### config.mk
export PLATFORM = asap7
export DESIGN_NAME = seg_scan_driver
export DESIGN_NICKNAME = d
export VERILOG_FILES = /design/src/rtl/seg_scan_driver_pkg.sv /design/src/rtl/seg_decoder.sv /design/src/rtl/seg_scan_driver.sv
export SDC_FILE = /design/constraint.sdc
export NUM_CORES = 1
export LEC_CHECK = 0
export ABC_AREA = 1
export BUFFER_PORTS_ARGS = -buffer_cell BUFx2_ASAP7_75t_R
export CORE_MARGIN = 1
export CORE_UTILIZATION = 36
export CORNER = TC
export CTS_BUF_LIST = BUFx2_ASAP7_75t_R
export DETAILED_ROUTE_END_ITERATION = 7
export PLACE_DENSITY = 0.52
export SYNTH_ARGS = -nofsm -noshare
export SYNTH_HDL_FRONTEND = slang
export SYNTH_SLANG_ARGS = --single-unit
### constraint.sdc
# times in ps, capacitances in fF
create_clock -name clk -period 465 [get_ports clk]
set_input_delay 46.5 -clock clk [delete_from_list [all_inputs] [get_ports clk]]
set_output_delay 46.5 -clock clk [all_outputs]
set_load 0.5 [all_outputs]
### src/rtl/seg_scan_driver_pkg.sv
`default_nettype none
// +----------------------------------------------------------------------------+
// | Package     : seg_scan_driver_pkg                                          |
// | Description : Shared definitions for the multiplexed 7-segment driver:     |
// |               digit code type, special code values and active-low segment  |
// |               patterns ordered {a,b,c,d,e,f,g,dp} (bit0 = dp), plus a      |
// |               helper that merges the decimal point into a pattern.         |
// | Revision    : 1.0 - initial release                                        |
// +----------------------------------------------------------------------------+
package seg_scan_driver_pkg;

  typedef logic [3:0] seg_code_t;

  localparam seg_code_t CODE_MINUS = 4'd10;
  localparam seg_code_t CODE_BLANK = 4'd15;

  // Patterns carry dp=1 (off); the decimal point is merged separately.
  localparam logic [7:0] SEG_0     = 8'b0000001_1;
  localparam logic [7:0] SEG_1     = 8'b1001111_1;
  localparam logic [7:0] SEG_2     = 8'b0010010_1;
  localparam logic [7:0] SEG_3     = 8'b0000110_1;
  localparam logic [7:0] SEG_4     = 8'b1001100_1;
  localparam logic [7:0] SEG_5     = 8'b0100100_1;
  localparam logic [7:0] SEG_6     = 8'b0100000_1;
  localparam logic [7:0] SEG_7     = 8'b0001111_1;
  localparam logic [7:0] SEG_8     = 8'b0000000_1;
  localparam logic [7:0] SEG_9     = 8'b0000100_1;
  localparam logic [7:0] SEG_MINUS = 8'b1111110_1;
  localparam logic [7:0] SEG_BLANK = 8'b1111111_1;

  // Clear the active-low dp bit when the decimal point is requested.
  function automatic logic [7:0] seg_apply_dp(input logic [7:0] pat, input logic dp);
    return pat & {7'h7F, ~dp};
  endfunction

endpackage
`default_nettype wire

### src/rtl/seg_decoder.sv
`default_nettype none
// +----------------------------------------------------------------------------+
// | Module      : seg_decoder                                                  |
// | Description : Combinational 4-bit code + decimal point to active-low       |
// |               segment bus. Codes 0..9 are digits, 10 is a minus sign,      |
// |               11..15 are blank. The dp is independent of the code.         |
// | Ports       : i_code  [3:0] digit code                                     |
// |               i_dp          1 = light decimal point                        |
// |               o_seg_n [7:0] {a,b,c,d,e,f,g,dp}, active low                 |
// | Revision    : 1.0 - initial release                                        |
// +----------------------------------------------------------------------------+
module seg_decoder
  import seg_scan_driver_pkg::*;
(
  input  logic [3:0] i_code,
  input  logic       i_dp,
  output logic [7:0] o_seg_n
);

  logic [7:0] w_pat;

  always_comb begin
    w_pat = SEG_BLANK;
    case (i_code)
      4'd0:       w_pat = SEG_0;
      4'd1:       w_pat = SEG_1;
      4'd2:       w_pat = SEG_2;
      4'd3:       w_pat = SEG_3;
      4'd4:       w_pat = SEG_4;
      4'd5:       w_pat = SEG_5;
      4'd6:       w_pat = SEG_6;
      4'd7:       w_pat = SEG_7;
      4'd8:       w_pat = SEG_8;
      4'd9:       w_pat = SEG_9;
      CODE_MINUS: w_pat = SEG_MINUS;
      default:    w_pat = SEG_BLANK;
    endcase
  end

  assign o_seg_n = seg_apply_dp(w_pat, i_dp);

endmodule
`default_nettype wire

### src/rtl/seg_scan_driver.sv
`default_nettype none
// +----------------------------------------------------------------------------+
// | Module      : seg_scan_driver                                              |
// | Description : Time-multiplexed driver for an N-digit common-anode          |
// |               7-segment display. One digit per REFRESH_DIV-cycle slot,     |
// |               anodes held off for the first BLANK_CYCLES of each slot to   |
// |               avoid ghosting. Inputs are snapshotted once per frame so a   |
// |               frame never mixes old and new values.                        |
// | Ports       : clk, rst_n (async, active low)                               |
// |               enable          0 = dark, scan held at digit 0               |
// |               digits[4N-1:0]  digit i code at [4i+3:4i]                    |
// |               dp_mask[N-1:0]  decimal point per digit                      |
// |               seg_n[7:0]      shared segments, active low                  |
// |               an_n[N-1:0]     anode selects, active low                    |
// |               frame_start     pulse when the digit-0 slot begins           |
// | Options     : SEG_LEADING_ZERO_BLANK_EN - blank leading zero digits        |
// | Revision    : 1.0 - initial release                                        |
// +----------------------------------------------------------------------------+
module seg_scan_driver
  import seg_scan_driver_pkg::*;
#(
  parameter int NUM_DIGITS   = 4,
  parameter int REFRESH_DIV  = 50000,
  parameter int BLANK_CYCLES = 500
) (
  input  logic                    clk,
  input  logic                    rst_n,
  input  logic                    enable,
  input  logic [4*NUM_DIGITS-1:0] digits,
  input  logic [NUM_DIGITS-1:0]   dp_mask,
  output logic [7:0]              seg_n,
  output logic [NUM_DIGITS-1:0]   an_n,
  output logic                    frame_start
);

  localparam int DIV_W = $clog2(REFRESH_DIV);
  localparam int IDX_W = (NUM_DIGITS > 1) ? $clog2(NUM_DIGITS) : 1;
  localparam logic [DIV_W-1:0] DIV_LAST  = DIV_W'(REFRESH_DIV - 1);
  localparam logic [DIV_W-1:0] BLANK_END = DIV_W'(BLANK_CYCLES);
  localparam logic [IDX_W-1:0] IDX_LAST  = IDX_W'(NUM_DIGITS - 1);

  logic [DIV_W-1:0]        r_div;
  logic [IDX_W-1:0]        r_idx;
  logic [4*NUM_DIGITS-1:0] r_snap;
  logic [NUM_DIGITS-1:0]   r_snap_dp;
  logic [7:0]              r_seg_n;
  logic [NUM_DIGITS-1:0]   r_an_n;
  logic                    r_frame_start;

  logic                    w_div_last;
  logic                    w_frame_end;
  logic                    w_active;
  logic [NUM_DIGITS-1:0]   w_lz_mask;
  logic [3:0]              w_sel_code;
  logic                    w_sel_dp;
  logic [7:0]              w_dec_seg_n;

  assign w_div_last  = (r_div == DIV_LAST);
  assign w_frame_end = w_div_last && (r_idx == IDX_LAST);
  assign w_active    = enable && (r_div >= BLANK_END);

  // Slot divider and digit index; disabled scan parks at digit 0, div 0.
  always_ff @(posedge clk or negedge rst_n) begin
    if (!rst_n) begin
      r_div <= '0;
      r_idx <= '0;
    end else if (!enable) begin
      r_div <= '0;
      r_idx <= '0;
    end else if (w_div_last) begin
      r_div <= '0;
      r_idx <= (r_idx == IDX_LAST) ? '0 : r_idx + 1'b1;
    end else begin
      r_div <= r_div + 1'b1;
    end
  end

  // Inputs are sampled only at a frame boundary (or freely while dark), so
  // every displayed frame comes from one coherent set of values.
  always_ff @(posedge clk or negedge rst_n) begin
    if (!rst_n) begin
      r_snap    <= '0;
      r_snap_dp <= '0;
    end else if (!enable || w_frame_end) begin
      r_snap    <= digits;
      r_snap_dp <= dp_mask;
    end
  end

`ifdef SEG_LEADING_ZERO_BLANK_EN
  // Walk down from the most significant digit; a digit is blanked while it
  // and everything above it is a zero without a decimal point.
  logic w_lz_run;
  always_comb begin
    w_lz_run  = 1'b1;
    w_lz_mask = '0;
    for (int i = NUM_DIGITS - 1; i >= 1; i--) begin
      w_lz_run     = w_lz_run & (r_snap[4*i +: 4] == 4'd0) & ~r_snap_dp[i];
      w_lz_mask[i] = w_lz_run;
    end
  end
`else
  assign w_lz_mask = '0;
`endif

  // Select the snapshot digit for the current slot.
  always_comb begin
    w_sel_code = '0;
    w_sel_dp   = 1'b0;
    for (int i = 0; i < NUM_DIGITS; i++) begin
      if (r_idx == IDX_W'(i)) begin
        w_sel_code = w_lz_mask[i] ? CODE_BLANK : r_snap[4*i +: 4];
        w_sel_dp   = r_snap_dp[i];
      end
    end
  end

  seg_decoder u_decoder (
    .i_code  (w_sel_code),
    .i_dp    (w_sel_dp),
    .o_seg_n (w_dec_seg_n)
  );

  always_ff @(posedge clk or negedge rst_n) begin
    if (!rst_n) begin
      r_seg_n       <= 8'hFF;
      r_an_n        <= '1;
      r_frame_start <= 1'b0;
    end else begin
      r_seg_n       <= w_active ? w_dec_seg_n : 8'hFF;
      r_an_n        <= w_active ? ~(NUM_DIGITS'(1) << r_idx) : '1;
      r_frame_start <= enable && (r_idx == '0) && (r_div == '0);
    end
  end

  assign seg_n       = r_seg_n;
  assign an_n        = r_an_n;
  assign frame_start = r_frame_start;

endmodule
`default_nettype wire

=== Yosys cells after proc, flatten, opt, wreduce, memory -nomap -nowiden ===
Memory sizes are Yosys's and may differ from the RTL's.
Cells that the tools add are included.

* Register bits after elaboration: 51
* Memories: 1
* Bits in writable memories: 0
* ROM bits: 112
* Logic and storage cells: 43
* Input bits: 23
* Latch bits: 0

* Shifts and indexed selects: 1
* Add/subtract/negate cells: 2
* Bitwise operators: 3
* Eq/ne operators: 5
* $mul: 0
* Reductions and logical operators: 8
* Muxes and demuxes: 15
* Magnitude comparators: 1
* Div/mod/pow operators: 0

{| class="wikitable"
|+ Memories
! memory !! depth !! bits a word !! read ports !! clocked after memory_dff !! wr ports !! RTL line !! text
|-
| (no name shown) || 16 || 7 || 1 || 0 || 0 || seg_decoder.sv:24 || <nowiki>case (i_code)</nowiki>
|}

{| class="wikitable"
|+ Operators by type and width
! operator !! count
|-
| two-way mux 16 bit || 2
|-
| two-way mux 4 bit || 5
|-
| adder 16 x 1 -> 16 bit, second input constant || 1
|-
| == test 16 bit, second input constant || 1
|-
| >= comparator 16 x 9 -> 1 bit, second input constant || 1
|-
| zero test 16 bit || 1
|-
| bitwise AND 8 bit || 1
|-
| two-way mux 8 bit || 1
|-
| two-way mux 2 bit || 3
|-
| == test 2 bit, second input constant || 2
|-
| logical AND 1 bit || 4
|-
| two-way mux 1 bit || 4
|-
| NOT 4 bit || 1
|-
| left shift 1 x 2 -> 4 bit, first input constant || 1
|-
| adder 2 x 1 -> 2 bit, second input constant || 1
|-
| == test 2 x 1 -> 1 bit, second input constant || 1
|-
| zero test 2 bit || 1
|-
| inequality test 2 x 1 -> 1 bit, second input constant || 1
|-
| zero test 1 bit || 1
|-
| logical OR 1 bit || 1
|-
| NOT 1 bit || 1
|}

=== Logic depth before layout (Yosys ltp) ===
Gate-level depths: netlist of run 1.

* Depth in word-level cells: 8
* Mapped depth: 9

=== By module ===
Synthesis of run 1 repeated with hierarchy kept, for this count alone.

* Cell total of the unflattened synthesis: 335
* Area, all modules: 48.741 µm²

{| class="wikitable"
|+ Modules (own cells, without submodules)
! module !! cells an instance !! times used !! area each (µm²)
|-
| seg_scan_driver || 307 || 1 || 45.781
|-
| seg_decoder || 28 || 1 || 2.960
|}

=== Least setup slack after synthesis of run 1 ===
No wires, ideal clock.

* Path kind: reg2reg
* Start: register r_idx[0]
* End: register r_seg_n[2] (netlist: seg_n[2])
* Path slack: 188.6 ps
* Clock period less this slack: 276.4 ps
* Arrival: 248.6 ps
* Path buffers: 1
* Stages on the path, launching flop included: 9
* Cells stage by stage: DFFASRHQNx1 BUFx12f NOR2x2 INVx5 OAI21x1 OAI22x1 NAND2x1 AOI21x1 NAND2x1

* Longest elaborated chain between the ends: 8
* Elaborated cells between the ends (all ways): 11
* Those cells by class: eq/ne (3); mux (5); bitwise (1); reduce/logical (1); memory (1)

{| class="wikitable"
|+ Ends and longest elaborated chain
! item !! RTL line !! text
|-
| start: declaration || seg_scan_driver.sv:43 || <nowiki>logic [IDX_W-1:0] r_idx;</nowiki>
|-
| start signal: assignment || seg_scan_driver.sv:72 || <nowiki>r_idx <= (r_idx == IDX_LAST) ? '0 : r_idx + 1'b1;</nowiki>
|-
| zero test 2 bit || seg_scan_driver.sv:111 || <nowiki>if (r_idx == IDX_W'(i)) begin</nowiki>
|-
| two-way mux 4 bit (3 in series) || seg_scan_driver.sv:111 ||
|-
| two-way mux 4 bit (*) || seg_scan_driver.sv:111 ||
|-
| memory read (16 x 7 bit) (*) || - ||
|-
| bitwise AND 8 bit (*) || seg_scan_driver_pkg.sv:33 || <nowiki>return pat & {7'h7F, ~dp};</nowiki>
|-
| two-way mux 8 bit (*) || seg_scan_driver.sv:130 || <nowiki>r_seg_n <= w_active ? w_dec_seg_n : 8'hFF;</nowiki>
|-
| end signal: assignment || seg_scan_driver.sv:130 ||
|-
| end: declaration || seg_scan_driver.sv:46 || <nowiki>logic [7:0] r_seg_n;</nowiki>
|}

Every way passes the cells marked *; elsewhere a longest branch is shown, timed or not.
A chain may end at the register's enable or synchronous reset.

=== Worst setup path after layout of run 1 ===
* Start: register r_div[2]
* End: register r_snap[12]

* Longest elaborated chain between the ends: 3

{| class="wikitable"
|+ Ends and longest elaborated chain
! item !! RTL line !! text
|-
| start: declaration || seg_scan_driver.sv:42 || <nowiki>logic [DIV_W-1:0] r_div;</nowiki>
|-
| start signal: assignment || seg_scan_driver.sv:74 || <nowiki>r_div <= r_div + 1'b1;</nowiki>
|-
| == test 16 bit || seg_scan_driver.sv:58 || <nowiki>assign w_div_last = (r_div == DIV_LAST);</nowiki>
|-
| logical AND 1 bit || seg_scan_driver.sv:59 || <nowiki>assign w_frame_end = w_div_last && (r_idx == IDX_LAST);</nowiki>
|-
| logical OR 1 bit || seg_scan_driver.sv:84 || <nowiki>end else if (!enable || w_frame_end) begin</nowiki>
|-
| end signal: assignment || seg_scan_driver.sv:85 || <nowiki>r_snap <= digits;</nowiki>
|-
| end: declaration || seg_scan_driver.sv:44 || <nowiki>logic [4*NUM_DIGITS-1:0] r_snap;</nowiki>
|}

No other way between the ends.

==> summary.txt, run 1 <==
Synth
  – Adder-cell area share of the yosys netlist: 0%
  – Yosys synthesis warning count: 1
  – Mean Syn Cell Area: around 0.14 µm²
  – Top cell type's share of synthesized area: 48.0%
  – Yosys cell types: 28
  – Predominant post-synthesis flop cell: DFFASRHQNx1
  – Seq cells post-synth: 51
  – Post-Syn Instances: 288
  – Xor/xnor share of the synthesized area: 0%
  – Synth area leaders: DFFASRHQNx1, NAND2x1, AO21x1, OAI21x1, NOR2x1
  – Largest area contributor in the netlist: DFFASRHQNx1
  – Synth Cell Area: between 40 and 50 µm²
  – Simple-gate area share of the yosys netlist: 29.1%
  – Fraction of registers with async set/reset: between 90% and 100%
  – Compound-Gate Fraction of Synth Area: between 10% and 20%
  – Sequential-to-total area share from yosys stat: slightly below 50%
  – Main combinational cell family by area after synthesis: simple AND/OR/NAND/NOR gates

Global routing
  – Global-route usage over all layers: 5.69%
  – Gr ovfl total: 0
  – Vias in the first global route: 2507
  – First-pass GRT wire length: 1.19 mm
  – Largest net degree at the start of global routing: 27

Floorplan
  – Core outline area: between 100 and 150 µm²
  – Ports: 36
  – Die footprint: between 150 and 200 µm²
  – Die width: 12.6 µm
  – Initial Utilization: 37.2%
  – Die H: 12.6 µm
  – Row count: 38

Timing
  – Worst-Margin Slew: between 100 and 150 ps
  – Fmax: 2810 MHz
  – Slew Viols, Final: 0
  – Final count of negative-setup-slack endpoints: 0
  – Setup Skew: 7.01 ps
  – Setup TNS: 0 ps
  – RSZ-0062 raised after global routing: false
  – Min Clock Period, post-route: 356 ps
  – Period utilization: 76.6%
  – Final Hold Fails: 0
  – Slew HR: 55.9%

Cells and area
  – Share of cells above drive strength 1: 21.5%
  – Most frequent cells in the layout: NAND2x1, BUFx2, DFFASRHQNx1, TIEHIx1, INVx1
  – Non-Filler Instances: about 470
  – Final net count: about 420
  – Most common cell after layout, fill and taps aside: NAND2x1
  – P&R area growth vs syn: 20.5%
  – Diode count: 0

Clock network
  – CTS clock-pin slew for the worst setup and hold paths: approximately 47 ps
  – H-tree Lvls: 2
  – Num CTS Buffers: 5
  – CTS resizes: 0
  – Clock sinks: 51
  – Skew-Pair Late Insertion Delay: 61 ps
  – Clock buffer depth: 2
  – Root cell of the clock tree: BUFx2
  – Post-CTS Setup Bufs: 0
  – CTS Hold Bufs: 21
  – CTS tree: built

Route
  – Via Count: 2674
  – Detailed Routing Iterations Pass 1: 2
  – Avg WL per Cell: between 1 and 1.5 µm
  – DRC: 0
  – Total wire length: 706 µm
  – Detail-routed via count per cell: 5.67
  – DR iter-0 viols: 75
  – Final antenna-violating net count: 0

Place
  – Final HPWL DP: 529 µm
  – Routability congestion estimate: 0.516
  – Placed insts: 443
  – Port bufs: 35

Power and ir drop
  – Power per cell area: about 5000 mW/mm²
  – Combinational cell fraction of total power: 29.7%
  – Psw: 0.0000960 W
  – Worst vdd ir: 0.00183 V
  – Clock share of power: a little under a quarter
  – Switching part of the total power: 39.2%
  – Part of the power in registers: 46.8%
  – Pint: ~0.00015 W
  – Leak: between 30 and 40 nW

Worst setup path
  – CP Capture Type: flop
  – Crit-path max FO: 21
  – Critical path class: flop to flop
  – Crit path required time: just over 500 ps
  – Startpoint types: flop
  – Worst Path Arrival: 399 ps

Worst hold path
  – Min-delay worst type: primary input to async pin

Job
  – Max cap viols: 0

Run status
  – Run status: completed
==> synth_stat cells (2+ instances only) <==
cell type    count
AND3x1          11
INVx2            2
OR2x2            3
NOR3x1           2
BUFx6f           3
AND2x2           7
AO21x1          30
NOR2x1          20
OAI21x1         17
DFFASRHQNx1     51
OR3x1            9
NAND3x1          2
AND4x1           4
BUFx2            5
INVx1           35
OA21x2           2
NAND2x1         67
AOI21x1          8
==> cells by family (layout without fill, tap and decap cells) <==
logic type             count (synthesis)  after routing
AO/OA/AOI/OAI                         61             61
flip-flops                            51             51
other                                  1             51
buffers and inverters                 47            105
AND/OR/NAND/NOR                      128            128
==> path summary, 6_finish.rpt <==
path | slack [ps] | from | end | cells past startpoint
setup / recovery | 109 | r_div[2]$_DFF_PN0_ | r_snap[12]$_DFFE_PN0P_ | 8
hold / removal | 9 | rst_n | r_snap[1]$_DFFE_PN0P_ | 2
setup reg to reg | 109 | r_div[2]$_DFF_PN0_ | r_snap[12]$_DFFE_PN0P_ | 8
hold reg to reg | 67 | r_snap[9]$_DFFE_PN0P_ | r_snap[9]$_DFFE_PN0P_ | 2
max in group asynchronous | 348 | rst_n | r_div[10]$_DFF_PN0_ | 3
min in group clk | 14 | digits[13] | r_snap[13]$_DFFE_PN0P_ | 4
==> power by group through the flow <==
stage                     Sequential (W)  Combinational, W  Clock [W]
after floorplan                 0.000115         0.0000634          0
after global placement          0.000118         0.0000700          0
after detailed placement        0.000118         0.0000701          0
after CTS                       0.000115         0.0000732  0.0000588
after global routing            0.000115         0.0000771  0.0000624
final                           0.000115         0.0000728  0.0000574
==> stage by stage <==
stage	util [%]	total power, W	worst slack [ps]	hold slack (ps)	area, µm²
finish	44.9	0.000245	109	9.04	48.5
global route	44.9	0.000255	90.5	9.01	48.5
CTS	44.9	0.000247	108	11.2	48.5
detailed placement	42.9	0.000188	114	69.0	46.4
global placement	42.9	0.000188	118	68.5	46.4
floorplan	-	0.000178	189	19.8	42.4
==> critical path, stage by stage, from the launching register on <==
cell and delay (ps):
DFFASRHQNx1 86, NOR2x1 24, NAND2x1 25, INVx2 21, NAND2x1 13, OAI21x1 46
AND2x2 83, NAND2x1 21, NAND2x1 16
==> sequential cells by signal, summed over array words and instances (netlist names) <==
| signal | flops |
|---|---|
| r_snap | 16 |
| r_idx | 2 |
| r_div | 16 |
| r_snap_dp | 4 |
| an_n | 4 |
| frame_start | 1 |
| seg_n | 8 |
==> final cells by class <==
cell class	count	area (µm²)
clock buffers	6	0.437
clock inverters	2	0.146
fillers	577	59.5
inverters	38	1.75
multi-input cells	189	18.1
flip-flops and latches	51	19.3
well taps	76	2.22
tie cells	51	2.23
repair buffers	59	4.34
==> metal layers <==
layer	routed length (µm)	track usage, %
M7	0	0
M6	0	0
M5	22	1.98
M4	50	1.90
M3	313	10.3
M2	320	13.9
Power figures use the tool's default switching activity.
==> run 2: changes to the inputs <==
==> constraint.sdc (replaced) <==
# times in ps, capacitances in fF
create_clock -name clk -period 360 [get_ports clk]
set_input_delay 36 -clock clk [delete_from_list [all_inputs] [get_ports clk]]
set_output_delay 36 -clock clk [all_outputs]
set_load 0.5 [all_outputs]
==> run 2 against run 1 <==
Compared with the run above: the flow now finishes with violations (negative hold slack); setup slack worse by 80 ps; power up 27%; sequential share of layout area down 0.072 points; critical path depth down 1; register-to-register slack worse by 80 ps; flip-flop and latch count unchanged; global-route usage down 0.071 points; die area unchanged; wire length down 1.3%; first-iteration DRC count up 20%; clock power up 19%; combinational power up 31%; critical path type unchanged; largest cell class unchanged.
==> summary.txt, run 2 (synthesis results as in run 1) <==
Run status
  – Run status: finished with violations
  – Failing checks: negative hold slack

Timing
  – Final count of negative-setup-slack endpoints: 0
  – Setup TNS: 0 ps
  – Final Hold Fails: 2
  – Min Clock Period, post-route: between 300 and 400 ps
  – Period utilization: between 90 and 100%
  – Slew HR: 35.1%
  – Slew Viols, Final: 0
  – Setup Skew: 5.55 ps
  – Hold Slack: -2.28 ps
  – RSZ-0062 raised after global routing: false
  – Fmax: 3020 MHz
  – Worst-Margin Slew: 208 ps

Cells and area
  – Most frequent cells in the layout: NAND2x1, BUFx2, DFFASRHQNx1, TIEHIx1, INVx1
  – Most common cell after layout, fill and taps aside: NAND2x1
  – Diode count: 0
  – Design area: a little under 50 µm²
  – Share of cells above drive strength 1: 21.7%
  – P&R area growth vs syn: 20.8%
  – Final net count: 420

Worst setup path
  – Crit path to: seg_n[6]$_DFF_PN1_
  – Worst r2r path cells: 7
  – Cell mode on critical path: NAND2x1
  – CP max stage delay: 109 ps
  – R2r setup slk: 28 ps
  – Critical path class: flop to flop
  – CP Capture Type: flop
  – CP max-delay cell: DFFASRHQNx1
  – RR Startpoint: r_idx[0]$_DFFE_PN0P_
  – Crit. Startpoint: r_idx[0]$_DFFE_PN0P_
  – Worst path cell trace: INVx2, NAND2x1, OAI21x1, OAI22x1, NAND2x1, AOI21x1, NAND2x1
  – Crit path required time: 399 ps
  – Worst Path Arrival: 370 ps
  – Worst reg2reg endpoint: seg_n[6]$_DFF_PN1_
  – Crit-path max FO: 9
  – Startpoint types: flop

Place
  – Port bufs: 35
  – Final HPWL DP: 521 µm
  – Placed Area: 46.5 µm²
  – Routability congestion estimate: 0.511

Floorplan
  – Row count: 38
  – Die H: 12.6 µm
  – Initial Utilization: a little under two fifths
  – Core outline area: 108 µm²
  – Die footprint: approximately 160 µm²
  – Ports: 36
  – Die width: ~13 µm

Power and ir drop
  – Power per cell area: between 6000 and 7000 mW/mm²
  – Leak: between 30 and 40 nW
  – Worst vdd ir: 0.00220 V

Clock network
  – Num CTS Buffers: 5
  – Clock buffer depth: 2
  – CTS tree: built
  – Post-CTS Setup Bufs: 0
  – CTS clock-pin slew for the worst setup and hold paths: about 44 ps
  – Root cell of the clock tree: BUFx2
  – Skew-Pair Late Insertion Delay: 58 ps
  – Clock sinks: 51
  – H-tree Lvls: 2

Route
  – Total wire length: 697 µm
  – Avg WL per Cell: 1.47 µm
  – DR iter-0 viols: 90
  – Detailed Routing Iterations Pass 1: 3
  – Detail-routed via count per cell: 5.62
  – Final antenna-violating net count: 0
  – Via Count: 2656
  – DRC: 0

Global routing
  – Vias in the first global route: between 2000 and 3000
  – Gr ovfl total: 0
  – First-pass GRT wire length: about 1.2 mm
  – Largest net degree at the start of global routing: 39
  – Global-route usage over all layers: 5.62%

Job
  – Max cap viols: 0

Worst hold path
  – Min-delay worst type: primary input to async pin
[run 2: cell count changes in the layout (fill, tap and decap cells not counted), sizes merged]
cell | previous run | this run
BUF | 65 | 67
INV | 40 | 39
[run 2: power by group]
| group | leakage (nW) | total [W] | internal, W | switching, W |
|---|---|---|---|---|
| Sequential | 8.69 | 0.000147 | 0.000136 | 0.0000107 |
| Clock | 0.486 | 0.0000685 | 0.0000181 | 0.0000504 |
| Combinational | 22.1 | 0.0000952 | 0.0000373 | 0.0000579 |
[run 2: how the worst min path moves through the flow]
stage,from,to,slack (ps),depth (start not counted)
after floorplan,rst_n,an_n[0]$_DFF_PN1_,9,0
after detailed placement,digits[4],r_snap[4]$_DFFE_PN0P_,60,3
final,rst_n,r_snap[12]$_DFFE_PN0P_,-2,1
after CTS,digits[9],r_snap[9]$_DFFE_PN0P_,2,4
after global routing,digits[9],r_snap[9]$_DFFE_PN0P_,0.4,4
after global placement,digits[9],r_snap[9]$_DFFE_PN0P_,60,3
[run 2: cell type report]
class	instances	area (µm²)
Clock buffer	6	0.437
Clock inverter	1	0.0729
Fill cell	582	59.4
Inverter	38	1.75
Multi-Input combinational cell	189	18.1
Sequential cell	51	19.3
Tap cell	76	2.22
Tie cell	51	2.23
Timing Repair Buffer	61	4.51
[run 2: layer usage]
| layer | routed length [µm] | track usage [%] |
|---|---|---|
| M2 | 298 | 13.3 |
| M3 | 322 | 10.4 |
| M4 | 53 | 1.87 |
| M5 | 23 | 2.01 |
| M6 | 0 | 0 |
| M7 | 0 | 0 |
[run 2: what timing repair did]
item / in CTS / in global routing
resized for setup: 0 / 0
endpoints found under the hold margin: 20 / 2
hold buffers: 20 / 2
[run 2: critical path: cells and delay by family, from the launching register on]
family          cells  cell delay [ps]
simple gates        3               75
buf+inv             1               31
flops               1              109
compound gates      3               93
[run 2: through the flow]
stage	worst slack (ps)	power, W	std cells	hold slack [ps]	utilization, %
after global routing	9.28	0.000326	473	0.415	45.0
after floorplan	83.6	0.000230	338	9.33	-
after detailed placement	31.0	0.000244	444	60.5	43.0
after CTS	26.8	0.000315	471	2.29	44.8
after global placement	31.5	0.000244	444	60.2	43.0
final	28.5	0.000311	473	-2.28	45.0
==> run 3: changes to the inputs <==
--- a/config.mk
+++ b/config.mk
@@ -12,7 +12,8 @@
 export CORNER = TC
 export CTS_BUF_LIST = BUFx2_ASAP7_75t_R
 export DETAILED_ROUTE_END_ITERATION = 7
-export PLACE_DENSITY = 0.52
+export PLACE_DENSITY_LB_ADDON = 0.08
+export SLEW_MARGIN = 40
 export SYNTH_ARGS = -nofsm -noshare
 export SYNTH_HDL_FRONTEND = slang
 export SYNTH_SLANG_ARGS = --single-unit
==> run 3 against run 2 <==
Compared with the run above: the flow now finishes without violations; combinational power up 2%; non-clock buffer count up 2; cell area rose by 0.39%; clock skew increased by 1.2 ps; global-route usage increased by 0.24 points; first-iteration DRC count fell by 32%; power rose by 0.71%; flip-flop and latch count stayed put; worst hold slack better by 2.9 ps; critical path type unchanged; largest power group unchanged.
==> summary.txt, run 3 (synthesis results as in run 1) <==
Place
  – Port bufs: 35
  – Placed insts: 445
  – Routability congestion estimate: between 0.5 and 0.6
  – Final HPWL DP: 528 µm

Clock network
  – H-tree Lvls: 2
  – Post-CTS Setup Bufs: 0
  – CTS tree: built
  – CTS clock-pin slew for the worst setup and hold paths: 48 ps
  – Skew-Pair Late Insertion Delay: 60 ps
  – Root cell of the clock tree: BUFx2
  – Clock sinks: slightly above 50
  – Num CTS Buffers: 5
  – CTS resizes: 0
  – Clock buffer depth: 2
  – CTS Hold Bufs: 21

Timing
  – Slew Viols, Final: 0
  – Period utilization: 91.7%
  – Min Clock Period, post-route: about 330 ps
  – Setup TNS: 0 ps
  – Final count of negative-setup-slack endpoints: 0
  – RSZ-0062 raised after global routing: false
  – Worst-Margin Slew: 122 ps
  – Setup Skew: between 6 and 7 ps
  – Slew HR: 62.0%
  – Fmax: 3030 MHz
  – Final Hold Fails: 0

Cells and area
  – Diode count: 0
  – Share of cells above drive strength 1: 22.3%
  – P&R area growth vs syn: 21.2%
  – Most frequent cells in the layout: NAND2x1, BUFx2, DFFASRHQNx1, TIEHIx1, INVx1
  – Most common cell after layout, fill and taps aside: NAND2x1
  – Fillers: 618
  – Non-Filler Instances: 476
  – Final net count: 422

Route
  – Total wire length: 726 µm
  – DR iter-0 viols: 61
  – Detail-routed via count per cell: 5.61
  – Detailed Routing Iterations Pass 1: 2
  – Via Count: around 2700
  – DRC: 0
  – Avg WL per Cell: 1.53 µm
  – Final antenna-violating net count: 0

Worst hold path
  – Min-delay worst type: primary input to async pin

Power and ir drop
  – Worst vdd ir: 0.00233 V
  – Leak: 31.5 nW
  – Power per cell area: 6420 mW/mm²

Floorplan
  – Row count: 38
  – Die footprint: 158 µm²
  – Die width: 12.6 µm
  – Core outline area: 108 µm²
  – Initial Utilization: 37.2%
  – Ports: 36
  – Die H: 12.6 µm

Worst setup path
  – Crit path required time: 405 ps
  – Worst path cell trace: NOR2x2, INVx5, OAI21x1, OAI22x1, NAND2x1, AOI21x1, NAND2x1
  – CP max-delay cell: DFFASRHQNx1
  – CP Capture Type: flop
  – Crit-path max FO: 9
  – Startpoint types: flop
  – Worst Path Arrival: 375 ps
  – Critical path class: flop to flop
  – Worst Path Buf+Inv: 1
  – Cell mode on critical path: NAND2x1
  – CP max stage delay: 111 ps
  – Crit path max-delay family: flip-flops

Global routing
  – Vias in the first global route: between 2000 and 3000
  – First-pass GRT wire length: 1.23 mm
  – Gr ovfl total: 0
  – Global-route usage over all layers: 5.86%
  – Largest net degree at the start of global routing: 32

Job
  – Max cap viols: 0

Run status
  – Run status: completed
## run 3: cell count changes in the layout (fill, tap and decap cells not counted)
| cell | previous run | this run |
|---|---|---|
| BUFx3 | 4 | 5 |
| INVx3 | 1 | 0 |
| INVx2 | 2 | 5 |
## run 3: routing by layer
| metal | part of all wire [%] | vias up | global-route usage, % | wire length, µm |
|---|---|---|---|---|
| M2 | 45 | 1485 | 13.9 | 325 |
| M5 | 2.9 | 0 | 1.83 | 21 |
| M4 | 5.4 | 22 | 1.90 | 39 |
| M6 | 0 | 0 | 0 | 0 |
| M1 | - | 1086 | - | - |
| M3 | 47 | 75 | 11.1 | 339 |
| M7 | 0 | - | 0 | 0 |
## run 3: power breakdown
group          total (W)  leakage, nW  switching, W  internal (W)
logic          0.0000971         22.3     0.0000596     0.0000375
clock network  0.0000703        0.495     0.0000538     0.0000165
registers       0.000146         8.69    0.00000938      0.000136
## run 3: area by class of cell
cell class                 count  area [µm²]  area share, %
clock buffer                   5       0.365          0.747
clock inverter                 3       0.175          0.359
inverter                      38        1.75           3.59
multi-input combinational    189        18.1           37.0
sequential                    51        19.3           39.6
tap                           76        2.22           4.54
tie                           51        2.23           4.57
timing repair buffer          63        4.67           9.56
## run 3: stage by stage
| step | cell area [µm²] | hold WS (ps) | util [%] | worst slack (ps) | power, W |
|---|---|---|---|---|---|
| 2_1_floorplan | 42.4 | 9.33 | - | 83.6 | 0.000230 |
| 3_3_place_gp | 46.6 | 57.3 | 43.1 | 31.6 | 0.000244 |
| 3_5_place_dp | 46.6 | 57.9 | 43.1 | 31.5 | 0.000244 |
| 4_1_cts | 48.6 | 1.31 | 45.0 | 30.4 | 0.000316 |
| 5_1_grt | 48.8 | 0.122 | 45.2 | 14.1 | 0.000327 |
| 6_report | 48.8 | 0.598 | 45.2 | 29.7 | 0.000313 |
## run 3: final timing paths
| check | start | endpoint | slack (ps) | cells after the start |
|---|---|---|---|---|
| hold / removal | rst_n | r_snap_dp[2]$_DFFE_PN0P_ | 0.6 | 2 |
| setup / recovery | r_idx[0]$_DFFE_PN0P_ | seg_n[6]$_DFF_PN1_ | 30 | 7 |
| hold reg to reg | r_snap_dp[1]$_DFFE_PN0P_ | r_snap_dp[1]$_DFFE_PN0P_ | 67 | 2 |
| min in group clk | digits[12] | r_snap[12]$_DFFE_PN0P_ | 4 | 4 |
| max in group asynchronous | rst_n | r_div[12]$_DFF_PN0_ | 248 | 3 |
| setup reg to reg | r_idx[0]$_DFFE_PN0P_ | seg_n[6]$_DFF_PN1_ | 30 | 7 |
